$ cat src/rtl/pinwheel_console_hub.sv
// pinwheel_console_hub: byte-stream console hub on the pinwheel data bus.
// Each channel owns a FIFO that the core fills through a DATA register and
// the host empties through a valid/ready drain port. A STATUS register
// exposes the count and flags and clears the sticky overflow bit.
module pinwheel_console_hub #(
  parameter int         NUM_CHAN = 4,
  parameter int         DEPTH    = 16,
  parameter logic [3:0] TAG_BASE = 4'h4
) (
  input  logic                  clock,
  input  logic                  reset_in,
  input  logic [31:0]           bus_addr,
  input  logic [31:0]           bus_wdata,
  input  logic [3:0]            bus_wmask,
  input  logic                  bus_wren,
  output logic [31:0]           bus_rdata,
  output logic                  bus_hit,
  output logic [NUM_CHAN-1:0]   drain_valid,
  output logic [8*NUM_CHAN-1:0] drain_data,
  input  logic [NUM_CHAN-1:0]   drain_ready,
  output logic [NUM_CHAN-1:0]   overflow
);

  localparam int PW = $clog2(DEPTH);
  localparam int CW = PW + 1;

  // Address decode results
  logic [3:0]          tag;
  logic [3:0]          rel;
  logic                hit;
  logic [1:0]          off;
  logic [NUM_CHAN-1:0] sel;

  // Per-channel handshake terms
  logic [NUM_CHAN-1:0] push;
  logic [NUM_CHAN-1:0] pop;
  logic [NUM_CHAN-1:0] full;
  logic [NUM_CHAN-1:0] wr_en;
  logic [NUM_CHAN-1:0] drop;
  logic [NUM_CHAN-1:0] clr;

  // Per-channel FIFO state
  logic [PW-1:0] wr_ptr_q [NUM_CHAN];
  logic [PW-1:0] wr_ptr_d [NUM_CHAN];
  logic [PW-1:0] rd_ptr_q [NUM_CHAN];
  logic [PW-1:0] rd_ptr_d [NUM_CHAN];
  logic [CW-1:0] count_q  [NUM_CHAN];
  logic [CW-1:0] count_d  [NUM_CHAN];
  logic [NUM_CHAN-1:0] overflow_q;
  logic [NUM_CHAN-1:0] overflow_d;

  // FIFO storage, deliberately left out of reset
  logic [7:0] fifo_mem [NUM_CHAN][DEPTH];

  // Registered read port
  logic        bus_hit_q;
  logic        bus_hit_d;
  logic [31:0] bus_rdata_q;
  logic [31:0] bus_rdata_d;
  logic [7:0]  cnt8;

  // Bus bits the hub never looks at
  logic unused_bits;
  assign unused_bits = ^{bus_addr[27:4], bus_addr[1:0], bus_wdata[31:8], bus_wmask[3:1]};

  // Decode the tag nibble into a hit flag and a one-hot channel select
  always_comb begin
    tag = bus_addr[31:28];
    rel = tag - TAG_BASE;
    off = bus_addr[3:2];
    hit = ({28'b0, rel} < 32'(NUM_CHAN));
    sel = '0;
    for (int i = 0; i < NUM_CHAN; i++) begin
      sel[i] = hit && ({28'b0, rel} == 32'(i));
    end
  end

  // Drain port: head byte and non-empty flag straight from the FIFO state
  always_comb begin
    drain_valid = '0;
    drain_data  = '0;
    for (int i = 0; i < NUM_CHAN; i++) begin
      drain_valid[i]      = (count_q[i] != '0);
      drain_data[8*i +: 8] = fifo_mem[i][rd_ptr_q[i]];
    end
  end

  // Push/pop arbitration and next pointer, count and overflow per channel
  always_comb begin
    push       = '0;
    pop        = '0;
    full       = '0;
    wr_en      = '0;
    drop       = '0;
    clr        = '0;
    overflow_d = overflow_q;
    for (int i = 0; i < NUM_CHAN; i++) begin
      wr_ptr_d[i] = wr_ptr_q[i];
      rd_ptr_d[i] = rd_ptr_q[i];
      count_d[i]  = count_q[i];

      push[i]  = sel[i] && bus_wren && bus_wmask[0] && (off == 2'd0);
      clr[i]   = sel[i] && bus_wren && bus_wmask[0] && (off == 2'd1) && bus_wdata[0];
      pop[i]   = drain_valid[i] && drain_ready[i];
      full[i]  = (count_q[i] == CW'(DEPTH));
      // A simultaneous pop frees the slot, so a push into a full FIFO survives
      wr_en[i] = push[i] && (!full[i] || pop[i]);
      drop[i]  = push[i] && full[i] && !pop[i];

      if (wr_en[i]) begin
        wr_ptr_d[i] = wr_ptr_q[i] + PW'(1);
      end
      if (pop[i]) begin
        rd_ptr_d[i] = rd_ptr_q[i] + PW'(1);
      end
      if (wr_en[i] && !pop[i]) begin
        count_d[i] = count_q[i] + CW'(1);
      end else if (!wr_en[i] && pop[i]) begin
        count_d[i] = count_q[i] - CW'(1);
      end

      // A drop in the same cycle as a clear leaves the flag set
      if (drop[i]) begin
        overflow_d[i] = 1'b1;
      end else if (clr[i]) begin
        overflow_d[i] = 1'b0;
      end
    end
  end

  // Status word for the addressed channel, sampled from pre-edge state
  always_comb begin
    bus_hit_d   = hit;
    bus_rdata_d = '0;
    cnt8        = '0;
    for (int i = 0; i < NUM_CHAN; i++) begin
      if (sel[i] && (off == 2'd1)) begin
        cnt8         = '0;
        cnt8[CW-1:0] = count_q[i];
        bus_rdata_d  = {16'b0, cnt8, 5'b0, overflow_q[i], full[i], (count_q[i] == '0)};
      end
    end
  end

  // Control state registers with asynchronous reset
  always_ff @(posedge clock or posedge reset_in) begin
    if (reset_in) begin
      for (int i = 0; i < NUM_CHAN; i++) begin
        wr_ptr_q[i] <= '0;
        rd_ptr_q[i] <= '0;
        count_q[i]  <= '0;
      end
      overflow_q  <= '0;
      bus_hit_q   <= 1'b0;
      bus_rdata_q <= '0;
    end else begin
      for (int i = 0; i < NUM_CHAN; i++) begin
        wr_ptr_q[i] <= wr_ptr_d[i];
        rd_ptr_q[i] <= rd_ptr_d[i];
        count_q[i]  <= count_d[i];
      end
      overflow_q  <= overflow_d;
      bus_hit_q   <= bus_hit_d;
      bus_rdata_q <= bus_rdata_d;
    end
  end

  // FIFO storage write; stale contents are hidden by drain_valid after reset
  always_ff @(posedge clock) begin
    for (int i = 0; i < NUM_CHAN; i++) begin
      if (wr_en[i]) begin
        fifo_mem[i][wr_ptr_q[i]] <= bus_wdata[7:0];
      end
    end
  end

  assign bus_hit   = bus_hit_q;
  assign bus_rdata = bus_rdata_q;
  assign overflow  = overflow_q;

endmodule

$ cat config.mk
export PLATFORM = ihp-sg13g2
export DESIGN_NAME = pinwheel_console_hub
export DESIGN_NICKNAME = d
export VERILOG_FILES = /design/src/rtl/pinwheel_console_hub.sv
export SDC_FILE = /design/constraint.sdc
export NUM_CORES = 1
export LEC_CHECK = 0
export BUFFER_PORTS_ARGS = -buffer_cell sg13g2_buf_2
export CAP_MARGIN = 15
export CORE_ASPECT_RATIO = 1.1
export CORE_MARGIN = 25
export CORE_UTILIZATION = 25
export CTS_BUF_LIST = sg13g2_buf_16
export DETAILED_ROUTE_END_ITERATION = 10
export GPL_TIMING_DRIVEN = 0
export PLACE_DENSITY = 0.43
export SYNTH_ARGS = -nofsm -noshare
export SYNTH_HDL_FRONTEND = slang
export SYNTH_SLANG_ARGS = --single-unit
$ cat constraint.sdc
create_clock -name clock -period 1.63 [get_ports clock]
set_input_delay 0.2445 -clock clock [delete_from_list [all_inputs] [get_ports clock]]
set_output_delay 0.2445 -clock clock [all_outputs]
set_load 0.005 [all_outputs]
-- Word level (Yosys, flattened, before mapping)
Memory sizes are Yosys's and may differ from the RTL's.
Index checks and enable logic that the tools add are counted.
- register bits: 89
- latch bits: 0
- bits in writable memories: 512
- memory bits (read-only): 0
- input port bits: 75
- memories kept: 1
- memories (memory ; words ; bits a word ; rd ports ; clocked after memory_dff ; write ports ; RTL line ; RTL):
    fifo_mem ; 4 ; 128 ; 4 ; 0 ; 1 ; 53 ; logic [7:0] fifo_mem [NUM_CHAN][DEPTH];
- add/sub/neg operators: 17
- multipliers: 0
- div/mod/pow operators: 0
- magnitude comparators: 13
- equality and inequality tests: 8
- shift operators: 0
- muxes and demuxes: 57
- bitwise operators: 8
- reductions and logical operators: 93
- operators by type and width (cell ; count):
    $mux 128 ; 10
    $reduce_or 128->1 ; 3
    $bmux 8 s4 ; 4
    $demux 8 s4 ; 4
    $mux 32 ; 3
    $mux 8 ; 12
    $logic_and 1x1->1 ; 56
    $ge 5x5->1 const B ; 8
    $mux 5 ; 8
    $not 4->5 ; 8
    $add 4x1->4 const B ; 8
    $add 5x1->5 const B ; 4
    $eq 5x5->1 const B ; 4
    $logic_not 5->1 ; 4
    $lt 5x1->1 const B ; 4
    $reduce_bool 5->1 ; 4
    $sub 5x1->5 const B ; 4
    $reduce_bool 2->1 ; 8
    $mux 13 ; 1
    $logic_not 1->1 ; 12
    $mux 1 ; 12
    $eq 4x2->1 const B ; 2
    $mux 2 ; 3
    $eq 4x1->1 const B ; 1
    6 further kinds ; 9

-- Depth between registers and ports, before layout
Gate-level depths: netlist of run 1.
- word-level depth: 13
- depth in mapped cells: 11
- gate-level depth less buffers: 6

-- Worst setup path before layout of run 1
OpenSTA, ideal clock, no wires.
- kind: register -> output
- from: reg rd_ptr_q[9] in the netlist's numbering
- to: out drain_data[10]
- arrival time: 1.173 ns
- data required time: 1.385 ns
- slack: 0.213 ns
- stages on the path, launching flop included: 5
- path buffers: 2
- cells stage by stage: dfrbpq_1 -> buf_2 -> buf_1 -> mux4_1 -> mux4_1
- cells in the longest elaborated chain, start to end: 4
- ends and longest elaborated chain (element ; RTL line ; RTL):
    start, declared ; 45 ; logic [PW-1:0] rd_ptr_q [NUM_CHAN];
    start signal, assigned by index ; 159 ; rd_ptr_q[i] <= rd_ptr_d[i];
    $not 4->5 (not written as such) ; 84 ; drain_data[8*i +: 8] = fifo_mem[i][rd_ptr_q[i]];
    $bmux 8 s4 ; 84 ;
    $mux 8 (not written as such) (2 in series) ; 84 ;
    end, declared ; 19 ; output logic [8*NUM_CHAN-1:0] drain_data,
Every way passes these cells. The select of a mux whose other input is x is not followed.

-- Final worst setup path of run 1
- from: reg rd_ptr_q[9] in the netlist's numbering
- to: out drain_data[11]
Same word-level chain as after synthesis.

==> metrics.md, run 1 <==
| Metric | Value |
|---|---|
| Unrepaired setup endpoints after global routing | yes |
| Final Hold Fails | 0 |
| WL Metal2 | 65600 um |
| Syn. warnings | 1 |
| Worst Path Required | 1.39 ns |
| Row cnt | 123 |
| Initial Utilization | 25.2% |
| Failing checks | max-fanout violations, negative setup slack |
| Synth Instances | 1940 |
| Clock latency on the worst-skew pair | 0.35 ns |
| Worst min path class | input port to register |
| Area Growth Syn to Fin | 24.0% |
| DR iter-0 viols | 708 |
| Synthesized area | 49800 sq um |
| Clk slew on worst S/H paths | 0.03 ns |
| Commonest non-fill, non-tap cell in the layout | dfrbpq_1 |
| Num Clock Sinks | 577 |
| Total CTS buffers | 90 |
| Yosys reg bits | 577 |
| Pwr/cell area | 705 nW/um^2 |
| FF-to-FF Start | count_q[0] |
| CP bufs+invs | 5 |
| Crit path largest cell delay | 0.22 ns |
| DR WL Metal3 | 55800 um |
| Worst EP arrival | 1.42 ns |
| Worst hold stages | 2 |
| Seq/Total Area, Yosys | 56.8% |
| Number of setup violations in the final report | 5 |
| Antenna Nets Post-Route | 0 |
| R2R depth | 12 |
| Main area contributors after synthesis | dfrbpq_1 (57%), mux2_1 (19%), mux4_1 (11%) |
| Max VDD drop | 16.8 mV |
| DIE HEIGHT | 518 um |
| Detailed Routing Iterations Pass 1 | 5 |
| Final min period | 1.66 ns |
| Crit path kind | register to output port |
| Hold WS | 0.146 ns |
| Max Used Layer | Metal5 |
| Final GP Congestion | 0.461 |
| Syn avg cell area | 25.7 sq um |
| Largest net degree at the start of global routing | 17 |
| Final nets | 2843 |
| CTS tree | done |
| Pre-CTS WS | -0.734 ns |
| Metal4 WL post-DR | 1200 um |
| Worst Path Max Fanout | 7 |
| Die W | 476 um |
| Drt drc | 0 |
| Via count | 16700 |
| CORE AREA | 198000 sq um |
| Initial antenna violation count | 3 |
| H-tree depth | 4 |
| Clk_skew | 0.0124 ns |
| Least-Margin Pin Slew | 0.437 ns |
| Max_cap viols | 0 |
| Hold EP | count_q[14] |
| Max-fanout violation count | 2 |
| CTS max path bufs | 3 |
| Global Route Usage Sum | 6.37% |
| Die ar. | 246000 sq um |
| PortBufs | 57 |
| I/O pin count | 148 |
| Crit path cell chain | buf_8 -> buf_16 -> buf_16 -> buf_2 -> mux4_1 -> a22oi_1 -> nand2_2 -> buf_2 |
| Fmax | 0.601 GHz |
| Vias in the first global route | 18500 |
| Synth area leader | dfrbpq_1 |
| Leak | 8910 nW |
| Root Buffer | buf_16 |
| Hpwl dp | 91700 um |
| First-pass GRT wire length | 170000 um |
| Tapcells | 0 |
| Status | complete, but fails checks |
| Pins over their slew limit | 0 |
| Vias per inst | 6.00 |
| R2r endpoint | fifo_mem[3][71] |
| Fill cell count | 12500 |
| Relative slew slack | 82.6% |
| Crit path max-delay family | buffers and inverters |
| Most frequent cells in the layout | dfrbpq_1 (566), mux2_1 (518), tiehi (512) |
| Proportion of layout cells with a drive suffix above 1 | 15.0% |
| Hold_sp | drain_ready[1] |
| Routed wire length | 123000 um |
| Synth top area share | 56.8% |
| Netlist cell types | 36 |
| R2r setup slk | 0.09 ns |
| Avg WL per Cell | 44.2 um |
| Crit-path slowest cell | mux4_1 |
| Crit share post-route | 102% |
| PnR worst setup slack | -0.0338 ns |
| CTS Hold Bufs | 0 |
| Startpoint types | register |
| Grt total ovfl | 0 |
| CP endpoint kind | output port |
[sequential cells by signal, indices dropped and copies added, names as in the netlist]
| register | count |
|---|---|
| wr_ptr_q | 16 |
| overflow | 4 |
| fifo_mem | 512 |
| rd_ptr_q | 16 |
| bus_hit | 1 |
| bus_rdata | 8 |
| count_q | 20 |
[per-stage QoR]
step	std cells	TNS (ns)	cell area [sq um]	total power, W	utilization (%)
final	2777	-0.102	61700	0.0435	31.3
after global routing	2775	-3.35	61700	0.0448	31.3
after CTS	2769	-1.61	61500	0.0436	31.1
after detailed placement	2642	-151.94	55000	0.0282	27.9
after global placement	2531	-100.61	54200	0.0278	27.4
after floorplan	2474	0	53700	0.0262	-
[cell families (layout without fill, tap and decap cells)]
kind of cell           after synthesis  after routing  share of synthesized area (%)
AO/OA/AOI/OAI                       82             82                           1.70
XOR/XNOR                            49             49                           1.43
buffers and inverters              282            583                           4.97
flip-flops                         577            577                           56.8
multiplexers                       661            661                           29.8
other                                2            538                         0.0291
AND/OR/NAND/NOR                    287            287                           5.31
[repair_timing]
item	4_1_cts	5_1_grt
pin swaps	41	19
hold endpoints to repair	0	0
resized for setup	266	25
endpoints found under the setup margin	261	154
setup buffers	40	9
[cell type report]
type | instances | area, sq um | area share [%]
flip-flops and latches | 577 | 28300 | 45.8
multi-input cells | 1079 | 19200 | 31.1
clock buffers | 98 | 4450 | 7.20
tie cells | 536 | 3890 | 6.30
repair buffers | 217 | 2910 | 4.71
plain buffers | 253 | 2890 | 4.69
inverters | 14 | 76.2 | 0.123
diodes | 2 | 10.9 | 0.0176
clock inverters | 1 | 5.44 | 0.00882
[how the worst max path moves through the flow]
stage                 startpoint        endpoint  cells after the start
floorplan               reset_in         bus_hit                      1
global placement        reset_in     wr_ptr_q[3]                      2
detailed placement  rd_ptr_q[12]   drain_data[5]                      9
CTS                  rd_ptr_q[4]  drain_data[22]                      6
global route         rd_ptr_q[4]  drain_data[22]                      6
finish               rd_ptr_q[9]  drain_data[11]                      8
[synthesized netlist by cell type, drive strengths merged]
cell type / n
a21oi: 18
tiehi: 1
nand3b: 2
nand3: 54
and4: 2
or4: 3
and2: 29
nor2: 30
a21o: 2
a221oi: 1
or2: 3
nand2b: 7
o21ai: 12
and3: 5
xnor2: 36
nand2: 69
nor2b: 29
dfrbpq: 577
mux4: 143
a22oi: 49
nand4: 17
nor3: 26
nor4: 9
buf: 268
xor2: 13
or3: 2
tielo: 1
inv: 14
mux2: 518
[worst reg2reg max path, stage delays in order (launching register included)]
cell      delay [ns]
dfrbpq_1        0.17
buf_4           0.09
nor3_2          0.10
buf_4           0.11
and3_1          0.17
nor2_2          0.05
buf_4           0.08
buf_4           0.09
buf_8           0.08
buf_2           0.11
nand3_1         0.05
buf_4           0.15
mux2_1          0.18
[layer usage]
metal   global-route usage [%]  up-vias
Metal2                    15.3     7775
Metal1                       -     8725
Metal5                       0        -
Metal4                  0.0810        2
Metal3                    10.6      148
[power by group]
part / internal [W] / switching, W / total [W]
Sequential: 0.0199 / 0.000228 / 0.0201
Clock: 0.00873 / 0.00457 / 0.0133
Combinational: 0.00641 / 0.00368 / 0.0101
No activity file was read; power rests on OpenSTA's default activity.
==> inputs of run 2 (changes only) <==
--- a/config.mk
+++ b/config.mk
@@ -9,11 +9,11 @@
 export CAP_MARGIN = 15
 export CORE_ASPECT_RATIO = 1.1
 export CORE_MARGIN = 25
-export CORE_UTILIZATION = 25
+export CORE_UTILIZATION = 45
 export CTS_BUF_LIST = sg13g2_buf_16
 export DETAILED_ROUTE_END_ITERATION = 10
 export GPL_TIMING_DRIVEN = 0
-export PLACE_DENSITY = 0.43
+export PLACE_DENSITY = 0.68
 export SYNTH_ARGS = -nofsm -noshare
 export SYNTH_HDL_FRONTEND = slang
 export SYNTH_SLANG_ARGS = --single-unit
==> metrics.md, run 2 (same netlist as run 1, synthesis figures left out) <==
| Metric | Value |
|---|---|
| Largest net degree at the start of global routing | 17 |
| DR iter-0 viols | 774 |
| First-pass GRT wire length | 154000 um |
| Leak | 3420 nW |
| Least-Margin Pin Slew | 0.552 ns |
| Final nets | 2839 |
| Total CTS buffers | 90 |
| Crit share post-route | 100% |
| Worst Path Required | 1.39 ns |
| CORE AREA | 109000 sq um |
| Layout Utilization | 56.7% |
| PortBufs | 57 |
| Final min period | 1.63 ns |
| Tapcells | 0 |
| Commonest non-fill, non-tap cell in the layout | dfrbpq_1 |
| Initial Utilization | 45.8% |
| Worst Path Max Fanout | 7 |
| Clk_skew | 0.0152 ns |
| Root Buffer | buf_16 |
| Grt total ovfl | 0 |
| Number of setup violations in the final report | 1 |
| Crit path cell chain | buf_8 -> buf_16 -> buf_16 -> buf_16 -> mux4_1 -> a22oi_1 -> nand2_2 -> buf_2 |
| CTS max path bufs | 3 |
| Num Clock Sinks | 577 |
| Initial antenna violation count | 3 |
| Antenna Nets Post-Route | 0 |
| Pins over their slew limit | 0 |
| Proportion of layout cells with a drive suffix above 1 | 14.8% |
| Hpwl dp | 78200 um |
| Fmax | 0.612 GHz |
| Row cnt | 91 |
| Final Hold Fails | 0 |
| Area Growth Syn to Fin | 24.0% |
| Worst min path class | input port to register |
| Status | complete, but fails checks |
| Drt drc | 0 |
| Worst hold stages | 2 |
| CP most frequent cell | buf_16 |
| Startpoint types | register |
| Crit path kind | register to output port |
| Hold_sp | drain_ready[1] |
| Fill cell count | 5301 |
| Hold EP | count_q[14] |
| Vias in the first global route | 18500 |
| Unrepaired setup endpoints after global routing | yes |
| CP endpoint kind | output port |
| Diode count | 0 |
| Crit path max-delay family | buffers and inverters |
| Clk slew on worst S/H paths | 0.03 ns |
| Max-fanout violation count | 1 |
| Avg WL per Cell | 38.3 um |
| Worst EP arrival | 1.39 ns |
| R2r endpoint | fifo_mem[1][58] |
| Die ar. | 146000 sq um |
| Max VDD drop | 22.1 mV |
| R2r setup slk | 0.11 ns |
| Routed wire length | 106000 um |
| Hold WS | 0.145 ns |
| Die W | 367 um |
| CTS Hold Bufs | 0 |
| Detailed Routing Iterations Pass 1 | 4 |
| CP bufs+invs | 5 |
| PnR worst setup slack | -0.00385 ns |
| Failing checks | max-fanout violations, negative setup slack |
| Clock latency on the worst-skew pair | 0.34 ns |
| R2R depth | 10 |
| H-tree depth | 4 |
| Via count | 17200 |
| Global Route Usage Sum | 9.33% |
| Relative slew slack | 78.0% |
| Final GP Congestion | 0.484 |
| DIE HEIGHT | 399 um |
| Max_cap viols | 0 |
| I/O pin count | 148 |
| Most frequent cells in the layout | dfrbpq_1 (565), mux2_1 (518), tiehi (512) |
| Vias per inst | 6.20 |
| FF-to-FF Start | count_q[10] |
| Max reg flops | 512 |
| Crit-path slowest cell | mux4_1 |
| CTS tree | done |
| Crit path largest cell delay | 0.22 ns |
| Pwr/cell area | 698 nW/um^2 |
==> run 2: cell types whose count changed in the layout (fill, tap and decap cells not counted), moves of 2 or more <==
cell / delta
nor2b_2: -5
buf_8: +11
buf_1: -3
buf_4: +4
antennanp: -2
buf_16: -3
nor2_1: +4
nor2_2: -4
buf_2: -13
nor2b_1: +5
==> run 2: layout make-up <==
class | instances | area [sq um] | area share, %
Sequential cell | 577 | 28300 | 45.8
Tie cell | 536 | 3890 | 6.30
Timing Repair Buffer | 213 | 2950 | 4.77
Multi-Input combinational cell | 1079 | 19200 | 31.1
Clock inverter | 1 | 5.44 | 0.00882
Buffer | 253 | 2900 | 4.69
Clock buffer | 98 | 4450 | 7.20
Inverter | 14 | 76.2 | 0.123
==> run 2: power by group <==
| group | internal, W | switching [W] |
|---|---|---|
| sequential | 0.0199 | 0.000250 |
| combinational | 0.00634 | 0.00348 |
| clock | 0.00873 | 0.00438 |
==> run 2: worst max-delay path by stage <==
stage / endpoint / start / cells after the start
detailed placement: drain_data[5] / rd_ptr_q[12] / 9
floorplan: bus_hit / reset_in / 1
CTS: drain_data[1] / rd_ptr_q[12] / 8
finish: drain_data[1] / rd_ptr_q[12] / 8
global route: drain_data[1] / rd_ptr_q[13] / 8
global placement: count_q[1] / reset_in / 2
==> run 2: routing by layer <==
layer	wire length [um]	vias up	track usage (%)	part of all wire [%]
Metal1	-	8710	-	-
Metal2	56800	8170	22.7	54
Metal3	46900	285	15.1	44
Metal4	2380	4	0.301	2.2
Metal5	28	-	0	0.026
==> run 2: stage by stage <==
stage	TNS [ns]	cells	area, sq um	total power, W	setup WS, ns
after CTS	-0.448	2765	61400	0.0428	-0.0726
after floorplan	0	2474	53700	0.0262	0.0400
after global routing	-2.06	2771	61700	0.0441	-0.129
final	-0.00385	2771	61700	0.0431	-0.00385
after detailed placement	-87.44	2641	55000	0.0278	-0.619
after global placement	-50.84	2531	54200	0.0275	-0.758
==> run 2: what timing repair did <==
| action | CTS | global route |
|---|---|---|
| gates resized for setup | 243 | 48 |
| pin swaps | 29 | 28 |
| setup buffers | 37 | 10 |
| endpoints found under the setup margin | 183 | 220 |
